==> config.mk <==
export PLATFORM = ihp-sg13g2
export DESIGN_NAME = hazard_control
export DESIGN_NICKNAME = d
export VERILOG_FILES = /design/src/rtl/definitions.sv /design/src/rtl/sat_counter.sv /design/src/rtl/hazard_control.sv
export SDC_FILE = /design/constraint.sdc
export NUM_CORES = 1
export LEC_CHECK = 0
export ABC_CLOCK_PERIOD_IN_PS = 900
export BUFFER_PORTS_ARGS = -buffer_cell sg13g2_buf_4
export CAP_MARGIN = 20
export CORE_AREA = 18 18 81 84
export DETAILED_ROUTE_END_ITERATION = 10
export DIE_AREA = 0 0 99 102
export HOLD_SLACK_MARGIN = 0.03
export SYNTH_ARGS = -nofsm -noshare
export SYNTH_HDL_FRONTEND = slang
export SYNTH_SLANG_ARGS = --single-unit
==> constraint.sdc <==
create_clock -name clk -period 0.9 [get_ports clk]
set_input_delay 0.09 -clock clk [delete_from_list [all_inputs] [get_ports clk]]
set_output_delay 0.09 -clock clk [all_outputs]
set_load 0.05 [all_outputs]
==> src/rtl/definitions.sv <==
// rtl/definitions.sv - shared core types: register names and hazard controller states
package definitions;

    typedef logic [4:0] regName_t;

    typedef enum logic [1:0] {
        RUN      = 2'd0,
        MEM_WAIT = 2'd1,
        ERROR    = 2'd2
    } hazard_state_t;

endpackage

==> src/rtl/sat_counter.sv <==
// rtl/sat_counter.sv - 32-bit saturating event counter with synchronous active-low clear
module sat_counter (
    input  logic        clk,
    input  logic        resetn,
    input  logic        en,
    output logic [31:0] count
);

    always_ff @(posedge clk) begin
        if (!resetn) begin
            count <= '0;
        end else if (en && (count != '1)) begin
            count <= count + 32'd1;
        end
    end

endmodule

==> src/rtl/hazard_control.sv <==
// rtl/hazard_control.sv - stall/flush controller for the 5-stage pipeline; optional HAZARD_PERF_EN counters
module hazard_control
    import definitions::*;
#(
    parameter int MEM_TIMEOUT = 16
) (
    input  logic      clk,
    input  logic      rstN,
    input  regName_t  id_rs1,
    input  regName_t  id_rs2,
    input  logic      id_use_rs1,
    input  logic      id_use_rs2,
    input  regName_t  ex_rd,
    input  logic      ex_memRead,
    input  logic      ex_branch_taken,
    input  logic      mem_req,
    input  logic      mem_ready,
    output logic      pc_en,
    output logic      ifid_en,
    output logic      idex_en,
    output logic      exmem_en,
    output logic      ifid_flush,
    output logic      idex_flush,
    output logic      memwb_bubble,
    output logic      hz_error
`ifdef HAZARD_PERF_EN
    ,
    output logic [31:0] stall_cnt,
    output logic [31:0] flush_cnt
`endif
);

    localparam int CW = $clog2(MEM_TIMEOUT + 1);

    hazard_state_t state, state_next;
    logic [CW-1:0] wait_cnt, wait_next;
    logic          mem_stall;
    logic          lu_hazard;
    logic          branch_flush;

    assign mem_stall = mem_req & ~mem_ready;
    assign lu_hazard = ex_memRead & (ex_rd != '0) &
                       ((id_use_rs1 & (ex_rd == id_rs1)) | (id_use_rs2 & (ex_rd == id_rs2)));

    always_ff @(posedge clk) begin
        if (!rstN) begin
            state    <= RUN;
            wait_cnt <= '0;
        end else begin
            state    <= state_next;
            wait_cnt <= wait_next;
        end
    end

    // wait_cnt holds the number of stalled cycles already completed in this access
    always_comb begin
        state_next = state;
        wait_next  = wait_cnt;
        case (state)
            RUN: begin
                if (mem_stall) begin
                    state_next = MEM_WAIT;
                    wait_next  = CW'(1);
                end
            end
            MEM_WAIT: begin
                if (mem_stall) begin
                    if (wait_cnt == CW'(MEM_TIMEOUT - 1)) begin
                        state_next = ERROR;
                    end else begin
                        wait_next = wait_cnt + CW'(1);
                    end
                end else begin
                    state_next = RUN;
                    wait_next  = '0;
                end
            end
            ERROR: begin
                state_next = ERROR;
            end
            default: begin
                state_next = RUN;
                wait_next  = '0;
            end
        endcase
    end

    always_comb begin
        pc_en        = 1'b1;
        ifid_en      = 1'b1;
        idex_en      = 1'b1;
        exmem_en     = 1'b1;
        ifid_flush   = 1'b0;
        idex_flush   = 1'b0;
        memwb_bubble = 1'b0;
        hz_error     = 1'b0;
        branch_flush = 1'b0;
        if (!rstN) begin
            pc_en        = 1'b0;
            ifid_en      = 1'b0;
            idex_en      = 1'b0;
            exmem_en     = 1'b0;
            ifid_flush   = 1'b1;
            idex_flush   = 1'b1;
            memwb_bubble = 1'b1;
        end else if (state == ERROR) begin
            pc_en    = 1'b0;
            ifid_en  = 1'b0;
            idex_en  = 1'b0;
            exmem_en = 1'b0;
            hz_error = 1'b1;
        end else if (mem_stall) begin
            // frozen stages re-present any branch or load-use once memory completes
            pc_en        = 1'b0;
            ifid_en      = 1'b0;
            idex_en      = 1'b0;
            exmem_en     = 1'b0;
            memwb_bubble = 1'b1;
        end else if (ex_branch_taken) begin
            ifid_flush   = 1'b1;
            idex_flush   = 1'b1;
            branch_flush = 1'b1;
        end else if (lu_hazard) begin
            pc_en      = 1'b0;
            ifid_en    = 1'b0;
            idex_flush = 1'b1;
        end
    end

`ifdef HAZARD_PERF_EN
    sat_counter u_stall_cnt (
        .clk    (clk),
        .resetn (rstN),
        .en     (~pc_en & (state != ERROR)),
        .count  (stall_cnt)
    );

    sat_counter u_flush_cnt (
        .clk    (clk),
        .resetn (rstN),
        .en     (branch_flush),
        .count  (flush_cnt)
    );
`endif

endmodule

# Word level (Yosys, flattened, before mapping)
# Index checks and enable logic that the tools add are counted.
[word_totals] ff_bits=7 in_bits=23 output_inout_bits=8 wordCells=53
[classes] n_addsub=1 n_eq_ne=8 muxes=30 bitwise_logic=8 n_reduce_logical=4
[ops] operator="1-bit two-way mux" count=22
[ops] operator="5-bit two-way mux" count=3
[ops] operator="5-bit case mux with 3 select lines" count=1
[ops] operator="5-bit equality test" count=2
[ops] operator="2-bit two-way mux" count=3
[ops] operator="3-bit inequality test, second input constant" count=2
[ops] operator="2-bit case mux with 3 select lines" count=1
[ops] operator="5-bit by 1-bit adder with 5-bit output, second input constant" count=1
[ops] operator="1-bit AND" count=5
[ops] operator="5-bit by 4-bit equality test with 1-bit output, second input constant" count=1
[ops] operator="5-bit nonzero test" count=1
[ops] operator="3-bit AND reduction" count=1
[ops] operator="2-bit by 1-bit equality test with 1-bit output, second input constant" count=1
[ops] operator="2-bit equality test, second input constant" count=1
[ops] operator="2-bit zero test" count=1
[ops] operator="2-bit inequality test, second input constant" count=1
[ops] operator="1-bit NOT" count=2
[ops] operator="2-bit AND reduction" count=1
[ops] operator="1-bit bitwise OR" count=1

# Depth between registers and ports, before layout
# Gate-level depths: netlist (run 1).
[depth] word_depth=9 depth_mapped=6 depth_no_buf=5

# Worst setup path before layout (run 1)
# No wires, ideal clock.
[synth_path] kind="register to output" from="register state[1]" to="output idex_flush" arrival_ps=1180 required_ps=810 path_slack_ps=-370 stages_incl_launch_ff=6 n_path_buf=0 path_cell_list="dfrbpq_1 inv_1 nor2_1 nand3b_1 o21ai_1 a21o_1"
[synth_via] elab_chain_cells=3
[synth_lines] element="from (decl)" line_no="hazard_control.sv:35" text="hazard_state_t state, state_next;"
[synth_lines] element="from (signal assigned)" line_no="hazard_control.sv:50" text="state <= state_next;"
[synth_lines] element="2-bit equality test" line_no="hazard_control.sv:106" text="end else if (state == ERROR) begin"
[synth_lines] element="1-bit two-way mux" line_no="hazard_control.sv:106"
[synth_lines] element="1-bit two-way mux" line_no="hazard_control.sv:98" text="if (!rstN) begin"
[synth_lines] element="to (decl)" line_no="hazard_control.sv:23" text="output logic idex_flush,"
# No other way between the ends.

# Worst setup path in the final report (run 1)
# Same ends and word-level chain as after synthesis.

==> qor.csv, run 1 <==
stage,metric,value,unit
status,outcome,"complete, but fails checks",
status,failing checks,setup timing,
critical_path,Critical Path Stages,6,
critical_path,CP Buf/Inv Count,2,
routing,DR vias,628,
critical_path,r2r setup slk,-0.03,ns
clock_tree,clk sinks,7,
final_layout,share of layout cells above drive strength 1,36.6,%
global_route,grt ovf,0,
global_route,initial antenna violation count,0,
routing,final WL,2.69,mm
clock_tree,Worst-Skew Late Latency,0.15,ns
floorplan,num ports,31,
timing,period utilisation layout,112,%
critical_path,Worst path slowest cell,dfrbpq_1,
timing,max-fanout violation count,0,
pwr,switching portion of total power,22.0,%
timing,final hold violation count,0,
pwr,PD cells,464,nW/um^2
logic_synthesis,Mean Syn Cell Area,13.7,sq um
critical_path,crit path kind,reg2out,
clock_tree,Max clock buf depth,2,
clock_tree,H-tree lvl count,1,
critical_path,Crit Path Max Fanout,3,
critical_path,Max stage delay on crit path,0.19,ns
critical_path,crit-path cells,inv_2 -> nor2_2 -> nand3b_1 -> o21ai_1 -> a21o_2 -> buf_8,
final_layout,diode count,0,
clock_tree,Worst-path clk slew,0.05,ns
floorplan,Die Height,102,um
final_layout,register cell area after layout,345,sq um
critical_path,crit path DAT,0.92,ns
routing,Avg WL per Cell,21.9,um
routing,1st-iter DRT viols,43,
critical_path,Worst Setup Start Kind,register,
pwr,Seq pwr share,55.5,%
timing,Worst Tran Pin Value,0.207,ns
logic_synthesis,Yosys reg bits,7,
logic_synthesis,Post-Synthesis Cells,76,
floorplan,die span in x,99,um
logic_synthesis,count of cell types in the netlist,24,
pwr,worst ir drop on vdd,2.60,mV
final_layout,# fillers,255,
timing,"Setup violations, final",7,
final_layout,"leading cell types in the layout, fill and taps excluded","buf_4, buf_1, inv_1, xor2_1",
logic_synthesis,synth warn,1,
timing,Max transition margin,91.7,%
pwr,Comb pwr share,26.7,%
timing,Worst Hold Slack,0.102,ns
logic_synthesis,Mapped Area,1040,sq um
final_layout,Final #Nets,147,
placed_design,GP Congestion,0.602,
critical_path,r2r worst-path depth,6,
routing,DRC Markers,0,
placed_design,DP HPWL,2.39,mm
global_route,first-pass GRT wire length,4.32,mm
min_path,hold crit path type,in2reg,
clock_tree,clk root buf,buf_2,
critical_path,cell family with most CP delay,compound AO/OA/AOI/OAI gates,
global_route,pin count of the biggest net entering global routing,8,
final_layout,area of the multi-input gates,644,sq um
routing,DR vias/cell,5.11,
floorplan,row count,17,
final_layout,"commonest non-fill, non-tap cell in the layout",buf_4,
floorplan,Tap Count,0,
logic_synthesis,ys flop type,dfrbpq_1,
timing,max-slew violations,0,
pwr,Pleak,158,nW
clock_tree,CTS tree,built,
final_layout,Synth-to-Final Area Change,59.6,%
critical_path,worst path required time,0.81,ns
routing,DRT Pass-1 Iters,4,
floorplan,initial core utilization,26.0,%
placed_design,dpl cells,118,
placed_design,port buffer count,30,
timing,Final Critical Period,1.01,ns
timing,final worst slack,-0.106,ns
timing,Fin Clk Skew,0.00510,ns
final_layout,"Cell Count, Final, Fillers Out",123,
clock_tree,CTS Buf Count,3,
routing,Final ANT Viol Nets,0,
min_path,Hold Path Cell Cnt,3,
pwr,clock network power share,17.8,%
pwr,Internal,601,uW
job,Max Cap Viol,0,
logic_synthesis,sequential area share after synthesis,32.9,%
timing,RSZ-0062 raised after global routing,yes,
critical_path,Crit. End Element,output pin,
floorplan,die area,10100,sq um
global_route,GRT Util Overall,3.87,%
floorplan,CORE AREA,4010,sq um
pwr,NetSw,170,uW
timing,Fmax achieved,0.994,GHz
global_route,number of global-route vias before repair,655,
clock_tree,hold-fix buffer count after cts,0,
sequential cells by signal, indices dropped and copies added (netlist names):
name / count
state: 2
wait_cnt: 5
worst reg2reg max path, stage by stage (launching register included):
cell and delay, ns:
dfrbpq_1 0.19, inv_2 0.04, buf_1 0.10, and3_1 0.21, a21o_1 0.14, a22oi_1 0.07
nor2_1 0.07
worst paths after layout:
kind / start / endpoint
max: state[1] / idex_flush
min: rstN / state[0]
max reg2reg: state[1] / wait_cnt[2]
min reg2reg: wait_cnt[4] / wait_cnt[4]
metal layers:
layer	up-vias	wire (um)	global-route usage, %	part of all wire (%)
Metal4	0	58	0.0470	2.2
Metal3	15	1090	5.69	40
Metal1	351	-	-	-
Metal2	262	1540	10.2	57
Metal5	-	0	0	0
cells in the mapped netlist (all sizes together) (3+ instances only):
master / number / area, sq um
or2: 3 / 27.2
nand3: 3 / 27.2
a22oi: 3 / 32.5
buf: 3 / 29.0
o21ai: 4 / 36.3
a21o: 3 / 38.1
nor2: 8 / 58.1
dfrbpq: 7 / 343
inv: 8 / 43.5
a21oi: 9 / 87.1
nor3: 3 / 27.2
xor2: 8 / 116
metrics by stage:
step / worst slack (ns) / area (sq um) / util, % / TNS [ns] / power [mW]
6_report: -0.106 / 1660 / 41.4 / -0.370 / 0.771
2_1_floorplan: -0.322 / 1120 / - / -0.444 / 0.535
3_5_place_dp: -0.0659 / 1570 / 39.2 / -0.101 / 0.630
4_1_cts: -0.107 / 1650 / 41.2 / -0.497 / 0.777
3_3_place_gp: -0.0580 / 1570 / 39.2 / -0.0708 / 0.624
5_1_grt: -0.187 / 1660 / 41.4 / -1.09 / 0.807
power groups by stage:
stage	Combinational [mW]	Sequential (mW)	Clock, mW
after floorplan	0.101	0.434	0
after global placement	0.190	0.434	0
after detailed placement	0.196	0.434	0
after CTS	0.206	0.428	0.143
after global routing	0.219	0.428	0.161
final	0.206	0.428	0.137
kinds of logic (layout without fill, tap and decap cells):
kind of cell / count (synthesis) / after routing / share of synthesized area, %
flip-flops: 7 / 7 / 32.9
AND/OR/NAND/NOR: 28 / 28 / 26.8
XOR/XNOR: 10 / 10 / 13.9
AO/OA/AOI/OAI: 19 / 19 / 18.6
buffers and inverters: 11 / 52 / 6.97
other: 1 / 7 / 0.697
final cells by class:
| type | count | area share [%] |
|---|---|---|
| multi-input cells | 57 | 38.8 |
| inverters | 8 | 2.73 |
| clock buffers | 3 | 1.64 |
| flip-flops and latches | 7 | 20.7 |
| clock inverters | 1 | 0.328 |
| repair buffers | 40 | 32.8 |
| tie cells | 7 | 3.06 |
timing repair:
item,CTS,global route
resized for setup,3,3
pin swaps,1,2
setup endpoints to repair,6,14
setup buffers,3,0
Power figures use the tool's default switching activity.
==> run 2, diff against run 1 <==
--- a/config.mk
+++ b/config.mk
@@ -5,13 +5,13 @@
 export SDC_FILE = /design/constraint.sdc
 export NUM_CORES = 1
 export LEC_CHECK = 0
-export ABC_CLOCK_PERIOD_IN_PS = 900
 export BUFFER_PORTS_ARGS = -buffer_cell sg13g2_buf_4
 export CAP_MARGIN = 20
 export CORE_AREA = 18 18 81 84
 export DETAILED_ROUTE_END_ITERATION = 10
 export DIE_AREA = 0 0 99 102
 export HOLD_SLACK_MARGIN = 0.03
+export SETUP_SLACK_MARGIN = 0.4
 export SYNTH_ARGS = -nofsm -noshare
 export SYNTH_HDL_FRONTEND = slang
 export SYNTH_SLANG_ARGS = --single-unit
==> constraint.sdc (replaced) <==
create_clock -name clk -period 1.1 [get_ports clk]
set_input_delay 0.11 -clock clk [delete_from_list [all_inputs] [get_ports clk]]
set_output_delay 0.11 -clock clk [all_outputs]
set_load 0.05 [all_outputs]
==> run 2 against run 1 <==
The flow now finishes without violations. First-iteration DRC count fell by 4.7%. Hold slack improved by 0.024 ns. Non-clock buffer count rose by 10. Clock skew barely moved. Sequential share of layout area fell by 1.6 points. Via count rose by 11%. Combinational power fell by 9.7%. Cell count rose by 8.1%. Die area did not move. Register-to-register slack improved by 0.23 ns. Largest cell class is now non-clock buffers. Largest power group unchanged.
==> qor.csv, run 2 (synthesis results as in run 1) <==
stage,metric,value,unit
status,outcome,completed,
critical_path,crit path DAT,0.91,ns
critical_path,FF-to-FF End,wait_cnt[3],
pwr,clock network power share,18.1,%
final_layout,post-route cell area,1830,sq um
clock_tree,clk sinks,7,
final_layout,"commonest non-fill, non-tap cell in the layout",buf_4,
pwr,PD cells,359,nW/um^2
routing,DRT Pass-1 Iters,4,
timing,Final Critical Period,1.02,ns
timing,max-fanout violation count,0,
final_layout,Synth-to-Final Area Change,75.4,%
pwr,"Power, Total",656,uW
critical_path,Crit. End Element,output pin,
global_route,grt ovf,0,
global_route,GRT Util Overall,4.53,%
final_layout,Largest Register,wait_cnt,
placed_design,Placed Area,1520,sq um
floorplan,num ports,31,
pwr,Comb pwr share,28.3,%
critical_path,Worst Setup Start Kind,register,
clock_tree,Max clock buf depth,2,
routing,final WL,3.16,mm
timing,RSZ-0062 raised after global routing,yes,
timing,"Setup violations, final",0,
pwr,switching portion of total power,23.0,%
final_layout,"leading cell types in the layout, fill and taps excluded","buf_4, buf_1, xor2_1",
routing,Final ANT Viol Nets,0,
placed_design,DP HPWL,2.30,mm
floorplan,Die Height,102,um
clock_tree,Worst-Skew Late Latency,0.15,ns
critical_path,CP startpoint,state[1],
floorplan,initial core utilization,26.0,%
pwr,Pleak,149,nW
final_layout,number of flip-flops under the largest register name,5,
timing,final hold violation count,0,
job,Max Cap Viol,0,
final_layout,# fillers,254,
clock_tree,CTS tree,built,
critical_path,crit path kind,reg2out,
final_layout,Largest regs,"wait_cnt: 5 flops, state: 2 flops",
timing,max-slew violations,0,
clock_tree,H-tree lvl count,1,
routing,DRC Markers,0,
final_layout,Final #Nets,157,
pwr,Seq pwr share,53.6,%
final_layout,diode count,0,
floorplan,Tap Count,0,
critical_path,r2r setup slk,0.20,ns
floorplan,die area,10100,sq um
clock_tree,CTS Buf Count,3,
timing,Max transition margin,91.7,%
min_path,hold crit path type,in2reg,
clock_tree,clk root buf,buf_2,
placed_design,pre-CTS setup slack,0.0426,ns
timing,Fmax achieved,0.978,GHz
pwr,Internal,505,uW
floorplan,die span in x,99,um
routing,DR vias,700,
timing,setup TNS,0,ns
routing,1st-iter DRT viols,41,
timing,Worst Tran Pin Value,0.209,ns
global_route,first-pass GRT wire length,4.85,mm
timing,final worst slack,0.0771,ns
timing,Fin Clk Skew,0.00515,ns
critical_path,Crit Path Max Fanout,3,
final_layout,share of layout cells above drive strength 1,42.9,%
critical_path,r2r worst-path depth,6,
critical_path,Critical Path End,idex_flush,
critical_path,RR Startpoint,wait_cnt[0],
routing,DR vias/cell,5.26,
global_route,pin count of the biggest net entering global routing,8,
placed_design,port buffer count,30,
timing,period utilisation layout,93.0,%
placed_design,GP Congestion,0.587,
global_route,number of global-route vias before repair,742,
pwr,NetSw,151,uW
critical_path,worst path required time,0.99,ns
clock_tree,Worst-path clk slew,0.04,ns
floorplan,CORE AREA,4010,sq um
routing,Avg WL per Cell,23.7,um
floorplan,row count,17,
pwr,worst ir drop on vdd,2.44,mV
timing,Worst Hold Slack,0.125,ns
global_route,initial antenna violation count,0,
run 2: cell count changes in the layout (fill, tap and decap cells not counted), sizes merged:
cell  change
buf      +10
run 2: cell type report:
type                       instances  area, sq um  share of cell area, %
clock buffer                       3         27.2                   1.49
sequential                         7          350                   19.2
timing repair buffer              50          682                   37.3
clock inverter                     1         5.44                  0.298
inverter                           8         50.8                   2.78
tie                                7         50.8                   2.78
multi-input combinational         57          660                   36.1
run 2: critical path, stage by stage (launching register included):
cell      delay (ns)
dfrbpq_1        0.19
inv_2           0.04
nor2_2          0.06
nand3b_1        0.10
buf_1           0.11
inv_4           0.04
a21o_2          0.14
buf_8           0.09
run 2: timing repair:
| item | CTS | global route |
|---|---|---|
| gates resized for setup | 12 | 9 |
| setup buffers | 14 | 6 |
| hold buffers | 0 | 0 |
| pin swaps | 10 | 11 |
| endpoints found under the setup margin | 15 | 15 |
run 2: power by group through the flow:
stage	registers (mW)	clock network, mW	logic, mW
final	0.351	0.119	0.186
after global routing	0.351	0.140	0.198
after CTS	0.351	0.121	0.176
after detailed placement	0.357	0	0.155
after global placement	0.357	0	0.152
after floorplan	0.356	0	0.0832
run 2: through the flow:
| step | utilization [%] | std cells |
|---|---|---|
| floorplan | - | 82 |
| global placement | 37.8 | 109 |
| detailed placement | 37.8 | 109 |
| CTS | 43.4 | 127 |
| global route | 45.6 | 133 |
| finish | 45.6 | 133 |
run 2: per-layer routing:
metal / up-vias / wire length [um] / track usage, %
Metal1: 369 / - / -
Metal2: 305 / 1510 / 10.6
Metal3: 26 / 1500 / 7.73
Metal4: 0 / 152 / 0
Metal5: - / 0 / 0
run 2: worst min-delay path by stage:
stage / startpoint / to / cells past startpoint
3_3_place_gp: rstN / state[0] / 3
4_1_cts: rstN / state[0] / 3
2_1_floorplan: rstN / state[0] / 2
3_5_place_dp: rstN / state[0] / 3
5_1_grt: rstN / state[0] / 3
6_report: rstN / state[0] / 3
==> run 3, diff against run 2 <==
==> constraint.sdc (replaced) <==
create_clock -name clk -period 1.1 [get_ports clk]
set_input_delay 0.165 -clock clk [delete_from_list [all_inputs] [get_ports clk]]
set_output_delay 0.165 -clock clk [all_outputs]
set_load 0.05 [all_outputs]
==> run 3 against run 2 <==
The run now ends with setup timing unresolved. Via count decreased by 5.3%. Sequential power barely moved. Cell count shrank 2.3%. Count of clock-buffer cells in the layout unchanged. Setup slack worse by 0.079 ns. Register-to-register slack worse by 0.08 ns. Routed wire length fell by 12%. Die area is the same. Critical path type unchanged. Largest cell class unchanged. Largest power group unchanged.
==> qor.csv, run 3 (synthesis results as in run 1) <==
stage,metric,value,unit
final_layout,Largest regs,"wait_cnt: 5 flops, state: 2 flops",
clock_tree,Worst-path clk slew,0.05,ns
status,outcome,"complete, but fails checks",
final_layout,# fillers,243,
critical_path,Worst path slowest cell,dfrbpq_1,
critical_path,Worst Setup Start Kind,register,
global_route,number of global-route vias before repair,680,
clock_tree,CTS Buf Count,3,
timing,period utilisation layout,100,%
floorplan,initial core utilization,26.0,%
min_path,hold crit path type,in2reg,
floorplan,row count,17,
critical_path,Critical Path Stages,7,
routing,1st-iter DRT viols,44,
timing,final hold violation count,0,
final_layout,Synth-to-Final Area Change,72.8,%
timing,final worst slack,-0.00136,ns
critical_path,CP startpoint,state[1],
timing,max-fanout violation count,0,
routing,DRC Markers,0,
critical_path,Crit. End Element,output pin,
timing,Fin Clk Skew,0.00422,ns
timing,Worst Hold Slack,0.168,ns
critical_path,FF-to-FF End,wait_cnt[2],
final_layout,diode count,0,
pwr,PD cells,359,nW/um^2
routing,Final ANT Viol Nets,0,
floorplan,Tap Count,0,
job,Max Cap Viol,0,
global_route,grt ovf,0,
routing,DR vias,663,
clock_tree,clk root buf,buf_2,
routing,final WL,2.76,mm
timing,max-slew violations,0,
final_layout,number of flip-flops under the largest register name,5,
final_layout,"Cell Count, Final, Fillers Out",130,
pwr,"Power, Total",646,uW
global_route,GRT Util Overall,4.01,%
timing,Fmax achieved,0.908,GHz
final_layout,"leading cell types in the layout, fill and taps excluded","buf_4, buf_1, buf_8",
global_route,pin count of the biggest net entering global routing,8,
timing,"Setup violations, final",2,
placed_design,dpl cells,111,
critical_path,CP Buf/Inv Count,4,
final_layout,area of the multi-input gates,655,sq um
clock_tree,Worst-Skew Late Latency,0.15,ns
floorplan,CORE AREA,4010,sq um
routing,DR vias/cell,5.10,
critical_path,Max stage delay on crit path,0.19,ns
timing,RSZ-0062 raised after global routing,yes,
critical_path,r2r worst-path depth,8,
final_layout,share of layout cells above drive strength 1,41.5,%
floorplan,die span in x,99,um
placed_design,DP HPWL,2.22,mm
critical_path,crit-path cells,inv_2 -> nor2_2 -> nand3b_1 -> buf_1 -> buf_1 -> a21oi_2 -> buf_8,
floorplan,die area,10100,sq um
final_layout,Final #Nets,154,
placed_design,GP Congestion,0.568,
critical_path,cell family with most CP delay,buffers and inverters,
floorplan,num ports,31,
timing,Final Critical Period,1.10,ns
pwr,Pleak,153,nW
clock_tree,CTS tree,built,
critical_path,RR Startpoint,state[1],
placed_design,port buffer count,30,
pwr,worst ir drop on vdd,3.25,mV
critical_path,Critical Path End,pc_en,
final_layout,register cell area after layout,345,sq um
routing,WL Metal2,1.29,mm
clock_tree,H-tree lvl count,1,
critical_path,Most common cell on crit path,buf_1,
status,failing checks,setup timing,
final_layout,"commonest non-fill, non-tap cell in the layout",buf_4,
global_route,first-pass GRT wire length,4.35,mm
critical_path,crit path kind,reg2out,
critical_path,worst path required time,0.94,ns
timing,Max transition margin,94.0,%
critical_path,crit path DAT,0.94,ns
critical_path,r2r setup slk,0.12,ns
routing,DR WL Metal3,1.40,mm
final_layout,Finished Core Util,44.9,%
critical_path,Crit Path Max Fanout,3,
routing,DRT Pass-1 Iters,4,
clock_tree,clk sinks,7,
clock_tree,Max clock buf depth,2,
floorplan,Die Height,102,um
global_route,initial antenna violation count,0,
final_layout,Largest Register,wait_cnt,
timing,Worst Tran Pin Value,0.150,ns
routing,Metal4 wire length,72,um
routing,Avg WL per Cell,21.2,um
-- run 3: report_power, final --
group          switching, mW  internal, mW
Sequential           0.00245         0.348
Clock                 0.0619        0.0566
Combinational         0.0828        0.0939
Total                  0.147         0.498
-- run 3: routing by layer --
layer | part of all wire (%) | up-vias | global-route usage, %
Metal5 | 0 | - | 0
Metal4 | 2.6 | 0 | 0
Metal3 | 51 | 15 | 7.17
Metal2 | 47 | 284 | 8.98
Metal1 | - | 364 | -
-- run 3: tightest hold or removal path, delay by kind of cell --
family | cells | cell delay, ns
buffers and inverters | 1 | 0.07
AND/OR/NAND/NOR | 1 | 0.03
AO/OA/AOI/OAI | 1 | 0.03
-- run 3: worst min-delay path by stage --
stage / startpoint / endpoint / slack, ns / cells after the start
after global routing: rstN / state[0] / 0.16 / 3
after global placement: state[0] / state[0] / 0.29 / 1
after detailed placement: state[0] / state[0] / 0.30 / 1
after CTS: rstN / state[0] / 0.17 / 3
after floorplan: rstN / state[0] / 0.25 / 2
final: rstN / state[0] / 0.17 / 3
-- run 3: repair_timing --
item                                    4_1_cts  5_1_grt
hold buffers                                  0        0
gates resized for setup                      12        8
setup buffers                                13        2
pin swaps                                     7        7
endpoints found under the setup margin       15       15
-- run 3: final cells by class --
cell class                      count  share of cell area, %
Timing Repair Buffer               47                   37.0
Multi-Input combinational cell     57                   36.4
Sequential cell                     7                   19.2
Tie cell                            7                   2.82
Inverter                            8                   2.82
Clock buffer                        3                   1.51
Clock inverter                      1                  0.302
-- run 3: metrics by stage --
stage / setup TNS, ns / setup slack (ns) / cell area [sq um]
floorplan: -0.282 / -0.196 / 1120
global placement: -0.00498 / -0.00498 / 1530
detailed placement: -0.0219 / -0.0219 / 1530
CTS: -0.00277 / -0.00180 / 1730
global route: -0.323 / -0.0897 / 1800
finish: -0.00184 / -0.00136 / 1800
